==> src/rtl/sobel_window_ctrl.sv <==
// Sobel window sequencing controller: tracks frame/line/pixel position from the camera
// stream and flags the cycles where the 3x3 window holds a complete in-image neighbourhood.
module sobel_window_ctrl #(
    parameter int IMG_WIDTH  = 640,
    parameter int IMG_HEIGHT = 480,
    parameter int CW         = 10,
    parameter int RW         = 9
) (
    input  logic          sclk,
    input  logic          s_rst_n,
    input  logic          enable,
    input  logic          vsync,
    input  logic          original_href,
    input  logic          original_wrreq,
    output logic          win_valid,
    output logic [CW-1:0] win_col,
    output logic [RW-1:0] win_row,
    output logic          busy,
    output logic          frame_done,
    output logic          frame_err,
    output logic          line_err
);
    localparam logic [1:0] ST_IDLE = 2'd0;
    localparam logic [1:0] ST_FILL = 2'd1;
    localparam logic [1:0] ST_RUN  = 2'd2;
    localparam logic [1:0] ST_DONE = 2'd3;

    localparam logic [CW-1:0] COL_ZERO = {CW{1'b0}};
    localparam logic [CW-1:0] COL_ONE  = CW'(1);
    localparam logic [CW-1:0] COL_TWO  = CW'(2);
    localparam logic [CW-1:0] COL_MAX  = {CW{1'b1}};
    localparam logic [CW-1:0] COL_W    = CW'(IMG_WIDTH);
    localparam logic [RW-1:0] ROW_ZERO = {RW{1'b0}};
    localparam logic [RW-1:0] ROW_ONE  = RW'(1);
    localparam logic [RW-1:0] ROW_FILL = RW'(2);
    localparam logic [RW-1:0] ROW_H    = RW'(IMG_HEIGHT);

    logic          href_r;
    logic          vsync_r;
    logic [1:0]    state_r;
    logic [1:0]    state_nxt_s;
    logic [CW-1:0] col_cnt_r;
    logic [RW-1:0] row_cnt_r;
    logic [RW-1:0] row_inc_s;

    logic          accept_s;
    logic          line_end_s;
    logic          vs_fall_s;
    logic          vs_rise_s;
    logic          active_s;
    logic          frame_start_s;
    logic          abort_s;
    logic          row_step_s;

    logic          raw_valid_s;
    logic [CW-1:0] raw_col_s;
    logic [RW-1:0] raw_row_s;

    logic          vld_p1_r;
    logic [CW-1:0] col_p1_r;
    logic [RW-1:0] row_p1_r;
    logic          vld_p2_r;
    logic [CW-1:0] col_p2_r;
    logic [RW-1:0] row_p2_r;

    logic          busy_r;
    logic          frame_done_r;
    logic          frame_err_r;
    logic          line_err_r;

    assign accept_s      = original_href & original_wrreq;
    assign line_end_s    = href_r & ~original_href;
    assign vs_fall_s     = vsync_r & ~vsync;
    assign vs_rise_s     = ~vsync_r & vsync;
    assign active_s      = (state_r == ST_FILL) || (state_r == ST_RUN);
    assign frame_start_s = (state_r == ST_IDLE) && vs_fall_s && enable;
    assign abort_s       = active_s && vs_rise_s;
    // An href glitch with no pixels is not a line.
    assign row_step_s    = line_end_s && (col_cnt_r != COL_ZERO);
    assign row_inc_s     = row_cnt_r + ROW_ONE;

    // col_cnt is the 0-based index of the incoming pixel, so the window centre lags by one.
    assign raw_valid_s = accept_s && (state_r == ST_RUN) && (col_cnt_r >= COL_TWO);
    assign raw_col_s   = col_cnt_r - COL_ONE;
    assign raw_row_s   = row_cnt_r - ROW_ONE;

    // Next-state decode for the frame sequencer.
    always_comb begin
        state_nxt_s = state_r;
        case (state_r)
            ST_IDLE: begin
                if (frame_start_s) begin
                    state_nxt_s = ST_FILL;
                end else begin
                    state_nxt_s = ST_IDLE;
                end
            end
            ST_FILL: begin
                if (vs_rise_s) begin
                    state_nxt_s = ST_IDLE;
                end else if (row_step_s && (row_inc_s == ROW_FILL)) begin
                    state_nxt_s = ST_RUN;
                end else begin
                    state_nxt_s = ST_FILL;
                end
            end
            ST_RUN: begin
                if (vs_rise_s) begin
                    state_nxt_s = ST_IDLE;
                end else if (row_step_s && (row_inc_s == ROW_H)) begin
                    state_nxt_s = ST_DONE;
                end else begin
                    state_nxt_s = ST_RUN;
                end
            end
            ST_DONE: begin
                state_nxt_s = ST_IDLE;
            end
            default: begin
                state_nxt_s = ST_IDLE;
            end
        endcase
    end

    // Edge-detect registers and state register.
    always_ff @(posedge sclk or negedge s_rst_n) begin
        if (!s_rst_n) begin
            href_r  <= 1'b0;
            vsync_r <= 1'b0;
            state_r <= ST_IDLE;
        end else begin
            href_r  <= original_href;
            vsync_r <= vsync;
            state_r <= state_nxt_s;
        end
    end

    // Column/row position counters; frame start and abort take priority over line events.
    always_ff @(posedge sclk or negedge s_rst_n) begin
        if (!s_rst_n) begin
            col_cnt_r <= COL_ZERO;
            row_cnt_r <= ROW_ZERO;
        end else if (frame_start_s || abort_s) begin
            col_cnt_r <= COL_ZERO;
            row_cnt_r <= ROW_ZERO;
        end else if (line_end_s) begin
            col_cnt_r <= COL_ZERO;
            if (row_step_s) begin
                row_cnt_r <= row_inc_s;
            end else begin
                row_cnt_r <= row_cnt_r;
            end
        end else if (accept_s && (col_cnt_r != COL_MAX)) begin
            col_cnt_r <= col_cnt_r + COL_ONE;
        end else begin
            col_cnt_r <= col_cnt_r;
        end
    end

    // Two-stage window pipe matching the generator's process_wrreq delay; coordinates hold between pulses.
    always_ff @(posedge sclk or negedge s_rst_n) begin
        if (!s_rst_n) begin
            vld_p1_r <= 1'b0;
            col_p1_r <= COL_ZERO;
            row_p1_r <= ROW_ZERO;
            vld_p2_r <= 1'b0;
            col_p2_r <= COL_ZERO;
            row_p2_r <= ROW_ZERO;
        end else begin
            vld_p1_r <= raw_valid_s;
            vld_p2_r <= vld_p1_r;
            if (raw_valid_s) begin
                col_p1_r <= raw_col_s;
                row_p1_r <= raw_row_s;
            end
            if (vld_p1_r) begin
                col_p2_r <= col_p1_r;
                row_p2_r <= row_p1_r;
            end
        end
    end

    // Registered status outputs and one-cycle event pulses.
    always_ff @(posedge sclk or negedge s_rst_n) begin
        if (!s_rst_n) begin
            busy_r       <= 1'b0;
            frame_done_r <= 1'b0;
            frame_err_r  <= 1'b0;
            line_err_r   <= 1'b0;
        end else begin
            busy_r       <= (state_nxt_s == ST_FILL) || (state_nxt_s == ST_RUN);
            frame_done_r <= (state_nxt_s == ST_DONE);
            frame_err_r  <= abort_s;
            line_err_r   <= row_step_s && active_s && (col_cnt_r != COL_W);
        end
    end

    assign win_valid  = vld_p2_r;
    assign win_col    = col_p2_r;
    assign win_row    = row_p2_r;
    assign busy       = busy_r;
    assign frame_done = frame_done_r;
    assign frame_err  = frame_err_r;
    assign line_err   = line_err_r;

endmodule

==> config.mk <==
export PLATFORM = ihp-sg13g2
export DESIGN_NAME = sobel_window_ctrl
export DESIGN_NICKNAME = d
export VERILOG_FILES = /design/src/rtl/sobel_window_ctrl.sv
export SDC_FILE = /design/constraint.sdc
export NUM_CORES = 1
export LEC_CHECK = 0
export ABC_AREA = 0
export BUFFER_PORTS_ARGS = -buffer_cell sg13g2_buf_2
export CAP_MARGIN = 15
export CORE_MARGIN = 22
export CORE_UTILIZATION = 35
export DETAILED_ROUTE_END_ITERATION = 6
export PLACE_DENSITY_LB_ADDON = 0.08
export SLEW_MARGIN = 10
export SYNTH_ARGS = -nofsm -noshare
export SYNTH_HDL_FRONTEND = slang
export SYNTH_SLANG_ARGS = --single-unit
==> constraint.sdc <==
create_clock -name sclk -period 1.11 [get_ports sclk]
set_input_delay 0.1665 -clock sclk [delete_from_list [all_inputs] [get_ports sclk]]
set_output_delay 0.1665 -clock sclk [all_outputs]
set_load 0.01 [all_outputs]
# [Yosys cells after proc, flatten, opt, wreduce, memory -nomap -nowiden]
# Index checks and enable logic that the tools add are counted.
[word_totals] reg_bits=67 latch_bits=0 mem_bits_rw=0 mem_bits_ro=0 inputBits=6 out_inout_bits=24 wordCells=69 mem_count=0
[classes] add_sub_neg=4 mul=0 div=0 magnitude_cmp=1 n_eq_ne=10 shift=0 mux=12 bitwise=7 n_reduce_logical=20
[ops] cell="$mux W10" count=3
[ops] cell="$mux W9" count=3
[ops] cell="$ne A10 B10 Y1 const B" count=2
[ops] cell="$logic_and A1 B1 Y1" count=11
[ops] cell="$add A10 B1 Y10 const B" count=1
[ops] cell="$ge A10 B2 Y1 const B" count=1
[ops] cell="$reduce_bool A10 Y1" count=1
[ops] cell="$sub A10 B1 Y10 const B" count=1
[ops] cell="$add A9 B1 Y9 const B" count=1
[ops] cell="$eq A9 B2 Y1 const B" count=1
[ops] cell="$eq A9 B9 Y1 const B" count=1
[ops] cell="$sub A9 B1 Y9 const B" count=1
[ops] cell="$eq A2 B2 Y1 const B" count=4
[ops] cell="$pmux W2 S4" count=1
[ops] cell="$mux W2" count=3
[ops] cell="$and A1 B1 Y1" count=4
[ops] cell="$eq A2 B1 Y1 const B" count=2
[ops] cell="$reduce_bool A2 Y1" count=2
[ops] cell="$logic_or A1 B1 Y1" count=3
[ops] cell="$not A1 Y1" count=3
[ops] cell="$reduce_bool A3 Y1" count=1
[ops] cell="$logic_not A2 Y1" count=1
[ops] cell="$mux W1" count=2
[ops] cell="$reduce_and A2 Y1" count=1

# [Logic depth before layout (Yosys ltp)]
# Gate-level depths: netlist of the first run.
[logic_depth] ltp_word=9 depth_mapped=8 depth_no_buf=5

# [Worst setup path before layout of the first run]
# No wires, ideal clock.
[synth_path] path_kind="reg-to-reg" from="register row_cnt_r[0]" to="register row_cnt_r[8]" setup_time_ps=124 arrival_time_ps=936 required_ps=986 setup_slack_ps=50 stages_incl_launch_ff=7 path_buffers=1 period_less_slack_ps=1060 cell_sequence="dfrbpq_1 buf_8 and4_1 and3_2 nand4_1 or3_1 a21oi_1"
[synth_via] elab_chain_len=4
[synth_rtl] element="from (decl)" line="43" text="logic [RW-1:0] row_cnt_r;"
[synth_rtl] element="from (signal assigned)" line="149" text="row_cnt_r <= row_inc_s;"
[synth_rtl] element="from (signal assigned)" line="151" text="row_cnt_r <= row_cnt_r;"
[synth_rtl] element="$add A9 B1 Y9" line="80" text="assign row_inc_s = row_cnt_r + ROW_ONE;"
[synth_rtl] element="$mux W9" line="148" text="if (row_step_s) begin"
[synth_rtl] element="$mux W9" line="146" text="end else if (line_end_s) begin"
[synth_rtl] element="$mux W9" line="143" text="end else if (frame_start_s || abort_s) begin"
# No other way between the ends. The select of a mux whose other input is x is not followed.
# A chain may end at the register's enable or synchronous reset.

# [Worst setup path in the final report of the first run]
[layout_path] from="register col_cnt_r[7]" to="register col_p1_r[5]"
[layout_via] elab_chain_len=2
[layout_rtl] element="from (decl)" line="42" text="logic [CW-1:0] col_cnt_r;"
[layout_rtl] element="from (signal assigned)" line="154" text="col_cnt_r <= col_cnt_r + COL_ONE;"
[layout_rtl] element="from (signal assigned)" line="156" text="col_cnt_r <= col_cnt_r;"
[layout_rtl] element="$ge A10 B2 Y1" line="83" text="assign raw_valid_s = accept_s && (state_r == ST_RUN) && (col_cnt_r >= COL_TWO);"
[layout_rtl] element="$logic_and A1 B1 Y1" line="83"
[layout_rtl] element="to (signal assigned)" line="173" text="col_p1_r <= raw_col_s;"
[layout_rtl] element="to (decl)" line="60" text="logic [CW-1:0] col_p1_r;"
# No other way between the ends.

==> out/qor.yml, run 1 <==
status: "finished with violations"
violations: "fanout limit"
wl_metal2_um: 4624
dp_hpwl_um: 6812
setup_ws_ps: 52.79
antenna_found_initial: 0
drv_fanout: 1
grt_pass1_vias: 2366
clock_sinks: 67
via_per_inst: 5.584
die_w_um: 172.0
max_freq_ghz: 0.9459
cts_buffer_depth: 2
area_delta_synth_final_pct: 22.03
synth_comb_area_leader: "simple AND/OR/NAND/NOR gates"
ys.warnings.count: 1
chipHeight_um: 172.0
finalWirelength_um: 9165
place_inst: 363
tapCellCount: 0
critical_path_class: "flip-flop to flip-flop"
ys_ff_latch: 67
rsz0062_at_grt: "true"
dieArea_um2: 29580
drt_iter0_drc: 84
setup_viol: 0
dr.pass1.iters: 4
drc: 0
period_share_pct: 95.24
ys_types: 32
vias: 2256
overflow: 0
synth_compound_area_share_pct: 5.127
dr.max_layer_used: "Metal4"
finalNetCount: 399
finalMaxSlewViolations: 0
wl_per_cell_um: 22.69
avgSynthCellArea_um2: 19.98
layout-drive-gt1-share_pct: 24.50
path_clk_slew_ps: 30
synth_simple_gate_area_share_pct: 18.83
grt_pass1_wl_um: 14750
htreeDepth: 4
root_buffer: "buf_4"
worst_setup_path_end_kind: "flip-flop"
numCtsBuffers: 17
gp_congestion: 0.4776
ant_nets: 0
period_needed_ps: 1057
finalPower_mw: 5.957
core_region_area_um2: 15930
wl_metal4_um: 28
clk-insertion-delay-late_ps: 340
synth_fp_nets: 293
fin_cells: 404
synth_xor_area_share_pct: 7.089
clock_skew_ps: 5.662
ir_worst_vdd_mv: 5.728
drv_cap: 0
grt_start_max_net_pins: 17
power_density_nw_per_um2: 851.5
cts_tree: "done"
grt_usage_pct: 4.556
utilization_pct: 43.93
place_ws_ps: -9.868
initial_core_util_pct: 36.00
muxShareOfSynthArea_pct: 7.595
startpoint_type: "flip-flop"
synth_seq_area_share_pct: 57.25
antenna_cells: 0
rows: 33
min_path_type: "primary input to asynchronous set/reset pin"
p_leak_nw: 591.6
slew_headroom_pct: 90.76
hold_viol: 0
port_buffers: 29
crit_arrival_ps: 1280
top_level_ports: 30
netlist_area_um2: 5734
worst_slew_pin_slew_ps: 231.6
worst_ep_required_time_ps: 1330
routed-wl-metal3_um: 4512
syn_inst: 287
crit_fanout: 7
## layout by cell type (no fill, tap or decap), types with 3 or more instances in the layout
cell type and n:
nand2b_1 7, and2_1 3, nor2b_1 7, o21ai_1 8
dfrbpq_2 8, nor3_1 11, buf_1 47, nor2_1 39
nor4_2 5, a21oi_2 5, nand3_1 7, inv_1 22
a21oi_1 15, mux2_1 24, xor2_1 7, nand4_1 6
dfrbpq_1 59, buf_2 47, buf_8 20, nand2_1 5
xnor2_1 21
## layer usage
metal	track usage (%)	up-vias
Metal5	0	-
Metal1	-	1256
Metal4	0	0
Metal3	7.963	12
Metal2	10.53	988
## sequential cells by signal, indices dropped and copies added (netlist names), 2 cells and up
name       count
win_row        9
col_p1_r      10
row_cnt_r      9
col_cnt_r     10
state_r        2
row_p1_r       9
win_col       10
## worst paths after layout
check | startpoint | to | slack, ps | cells after the start
min in group sclk | original_wrreq | col_cnt_r[0]$_DFFE_PN0P_ | 70 | 3
hold / removal | s_rst_n | col_cnt_r[2]$_DFFE_PN0P_ | 70 | 1
hold reg to reg | row_p1_r[6]$_DFFE_PN0P_ | row_p1_r[6]$_DFFE_PN0P_ | 310 | 2
setup reg to reg | col_cnt_r[7]$_DFFE_PN0P_ | col_p1_r[5]$_DFFE_PN0P_ | 50 | 5
setup / recovery | col_cnt_r[7]$_DFFE_PN0P_ | col_p1_r[5]$_DFFE_PN0P_ | 50 | 5
max in group asynchronous | s_rst_n | win_row[0]$_DFFE_PN0P_ | 650 | 3
## Yosys cell counts
master	n	area share (%)
and4_1	2	0.51
nor4_2	5	1.9
and2_1	4	0.63
nor2b_1	8	1.3
nor2_1	41	5.2
and3_2	1	0.22
buf_1	3	0.38
xnor2_1	21	5.3
nand3b_1	1	0.22
or4_2	1	0.28
or2_1	2	0.32
a21oi_1	20	3.2
xor2_1	7	1.8
nor3_1	13	2.1
buf_8	3	1.2
buf_4	4	1.0
dfrbpq_1	67	57
nor4_1	2	0.38
nand4_1	6	1.1
or3_1	2	0.44
nand3_1	7	1.1
a21o_1	2	0.44
and3_1	3	0.66
inv_1	9	0.85
or4_1	1	0.25
nand2b_1	8	1.3
a221oi_1	1	0.25
mux2_1	24	7.6
nor2b_2	1	0.22
nand2_1	6	0.76
o21ai_1	8	1.3
buf_2	4	0.63
## what timing repair did
action,CTS,global route
setup buffers,3,6
endpoints found under the hold margin,2,0
hold buffers,2,0
setup endpoints to repair,3,38
pin swaps,2,9
resized for setup,5,24
## layout make-up
type                       instances  area [um2]
clock buffer                      17       391.9
clock inverter                    13       70.76
sequential                        67        3297
timing repair buffer             101       909.0
multi-input combinational        197        2279
inverter                           9       48.99
fill                             984        8930
## report_power, final
group / switching [mW] / internal (mW)
Sequential: 0.0504 / 3.44
Combinational: 0.342 / 0.293
Clock: 0.711 / 1.12
Total: 1.10 / 4.85
## logic make-up after synthesis
group | count (synthesis)
multiplexers | 24
buffers and inverters | 23
AND/OR/NAND/NOR | 114
AO/OA/AOI/OAI | 31
flip-flops | 67
XOR/XNOR | 28
## worst max-delay path, cell delays in order (launching register included)
cell and delay, ps:
dfrbpq_1 220, nor4_2 190, nand3b_1 110, and2_2 150, buf_2 120, mux2_1 130
## metrics by stage
stage / setup TNS, ps / hold WS [ps] / cell area [um2]
after floorplan: 0 / 191.1 / 5734
after global placement: 0 / 285.5 / 6327
after detailed placement: -9.868 / 284.9 / 6327
after CTS: -1.860 / 46.95 / 6853
after global routing: -130.6 / 36.81 / 6996
final: 0 / 67.72 / 6996
(Power assumes the default switching activity.)
==> inputs of run 2 (changes only) <==
--- a/config.mk
+++ b/config.mk
@@ -11,7 +11,7 @@
 export CORE_MARGIN = 22
 export CORE_UTILIZATION = 35
 export DETAILED_ROUTE_END_ITERATION = 6
-export PLACE_DENSITY_LB_ADDON = 0.08
+export PLACE_DENSITY = 0.61
 export SLEW_MARGIN = 10
 export SYNTH_ARGS = -nofsm -noshare
 export SYNTH_HDL_FRONTEND = slang
==> run 2 against run 1 <==
Against the previous run: the run still ends with fanout limit unresolved; wire length is 2.9% lower; worst setup slack worse by 36 ps; critical endpoint is now col_cnt_r[4]$_DFFE_PN0P_; sequential cell count unchanged; sequential share of layout area grew 0.51 points; design area shrank 1.1%; utilization decreased by 0.49 points; largest power group unchanged; clock-buffer cell count unchanged; fmax decreased by 3.3%.
==> out/qor.yml, run 2 (same netlist as run 1, synthesis figures left out) <==
slew_headroom_pct: 91.50  # +0.74 points
finalPower_mw: 5.927  # -0.51%
finalInstanceArea_um2: 6918  # -1.1%
max_freq_ghz: 0.9150  # -3.3%
crit_fanout: 4  # -3
r2r-start: "col_cnt_r[4]$_DFFE_PN0P_"
die_w_um: 172.0  # unchanged
wl_metal4_um: 73  # +160%
worst_setup_path_end_kind: "flip-flop"
startpoint_type: "flip-flop"
reg2reg_depth: 6  # +1
critical_path_class: "flip-flop to flip-flop"
initial_core_util_pct: 36.00  # unchanged
chipHeight_um: 172.0  # unchanged
clock_skew_ps: 4.754  # -0.9071 ps
cts_buffer_depth: 2  # unchanged
power_density_nw_per_um2: 856.7  # +0.61%
holdWs_ps: 75.69  # +7.964 ps
rsz0062_at_grt: "true"
wl_per_cell_um: 22.26  # -1.9%
clock_sinks: 67  # unchanged
violations: "fanout limit"
layout_common_cells: "60 x dfrbpq_1, 47 x buf_1, 46 x buf_2, 41 x nor2_1, 24 x mux2_1"
top_level_ports: 30  # unchanged
crit_arrival_ps: 1310  # +30 ps
via_per_inst: 5.605  # +0.37%
cpMaxStageDelayCell: "nor4_2"
grt_start_max_net_pins: 17  # unchanged
clk-insertion-delay-late_ps: 330  # about the same
finalNetCount: 395  # -1.0%
dpl_cell_area_um2: 6307  # -0.32%
gp_congestion: 0.4779  # about the same
hold_viol: 0  # unchanged
routed-wl-metal3_um: 4221  # -6.4%
p_leak_nw: 597.6  # +1.0%
crit_start: "col_cnt_r[4]$_DFFE_PN0P_"
rrSetupSlack_ps: 20  # -40 ps
rows: 33  # unchanged
wl_metal2_um: 4608  # -0.35%
drv_cap: 0  # unchanged
period_needed_ps: 1093  # +35.68 ps
antenna_found_initial: 0  # unchanged
port_buffers: 29  # unchanged
tapCellCount: 0  # unchanged
nFillCells: 981  # -0.30%
crit_chain: "nand4_1 -> nor4_2 -> buf_2 -> nor3_1 -> xnor2_1 -> nor2_1"
worst_ep_required_time_ps: 1320  # about the same
dieArea_um2: 29580  # unchanged
drt_iter0_drc: 70  # -17%
ant_nets: 0  # unchanged
period_share_pct: 98.46  # +3.2 points
cts_tree: "done"
htreeDepth: 4  # unchanged
vias: 2242  # -0.62%
grt_usage_pct: 4.310  # -0.25 points
dp_hpwl_um: 6568  # -3.6%
critical_path_buf_inv_count: 1  # unchanged
multi_input_area_um2: 2273  # -0.24%
utilization_pct: 43.44  # -0.49 points
min_path_type: "primary input to asynchronous set/reset pin"
core_region_area_um2: 15930  # unchanged
layout-drive-gt1-share_pct: 22.75  # -1.8 points
cp.depth: 6  # +1
antenna_cells: 0  # unchanged
root_buffer: "buf_4"
final_common_cell: "dfrbpq_1"
finalWirelength_um: 8903  # -2.9%
regArea_um2: 3295  # about the same
drv_fanout: 1  # unchanged
drc: 0  # unchanged
grt_pass1_wl_um: 14040  # -4.8%
area_delta_synth_final_pct: 20.66
place_ws_ps: 8.448  # +18.32 ps
critPathTopFamily: "simple AND/OR/NAND/NOR gates"
dr.pass1.iters: 4  # unchanged
numCtsBuffers: 17  # unchanged
finalMaxSlewViolations: 0  # unchanged
worst_slew_pin_slew_ps: 213.1  # -18.45 ps
setup_ws_ps: 17.11  # -35.68 ps
status: "finished with violations"
path_clk_slew_ps: 30  # about the same
ir_worst_vdd_mv: 9.510  # +66%
setup_viol: 0  # unchanged
overflow: 0  # unchanged
grt_pass1_vias: 2353  # -0.55%
max_stage_delay_ps: 230  # about the same
## run 2: changes by cell type in the layout (fill, tap and decap cells not counted), sizes merged
cell and change:
buf -4
## run 2: final cells by class
type | count | area share [%]
multi-input cells | 197 | 32.86
clock buffers | 17 | 5.665
flip-flops and latches | 67 | 47.63
clock inverters | 13 | 1.023
inverters | 9 | 0.7081
repair buffers | 97 | 12.12
## run 2: per-layer routing
layer	global-route usage, %	share of wire (%)	vias up
Metal1	-	-	1250
Metal2	9.855	52	974
Metal3	7.616	47	18
Metal4	0	0.82	0
Metal5	0	0	-
## run 2: what timing repair did
action	in CTS	in global routing
endpoints found under the setup margin	0	26
hold endpoints to repair	2	0
resized for setup	0	23
hold buffers	2	0
setup buffers	0	5
## run 2: stage by stage
| step | TNS, ps | cells |
|---|---|---|
| 2_1_floorplan | 0 | 287 |
| 3_3_place_gp | 0 | 363 |
| 3_5_place_dp | 0 | 363 |
| 4_1_cts | 0 | 395 |
| 5_1_grt | -400.8 | 400 |
| 6_report | 0 | 400 |
## run 2: report_power, final
| group | internal [mW] | switching (mW) |
|---|---|---|
| clock | 1.12 | 0.703 |
| combinational | 0.288 | 0.325 |
| sequential | 3.44 | 0.0513 |
| total | 4.85 | 1.08 |
## run 2: worst paths after layout
check	end
min in group sclk	col_cnt_r[0]$_DFFE_PN0P_
worst min register to register	col_p1_r[1]$_DFFE_PN0P_
max in group asynchronous	win_col[9]$_DFFE_PN0P_
worst min-delay path	row_cnt_r[2]$_DFFE_PN0P_
worst max-delay path	col_cnt_r[4]$_DFFE_PN0P_
worst max register to register	col_cnt_r[4]$_DFFE_PN0P_
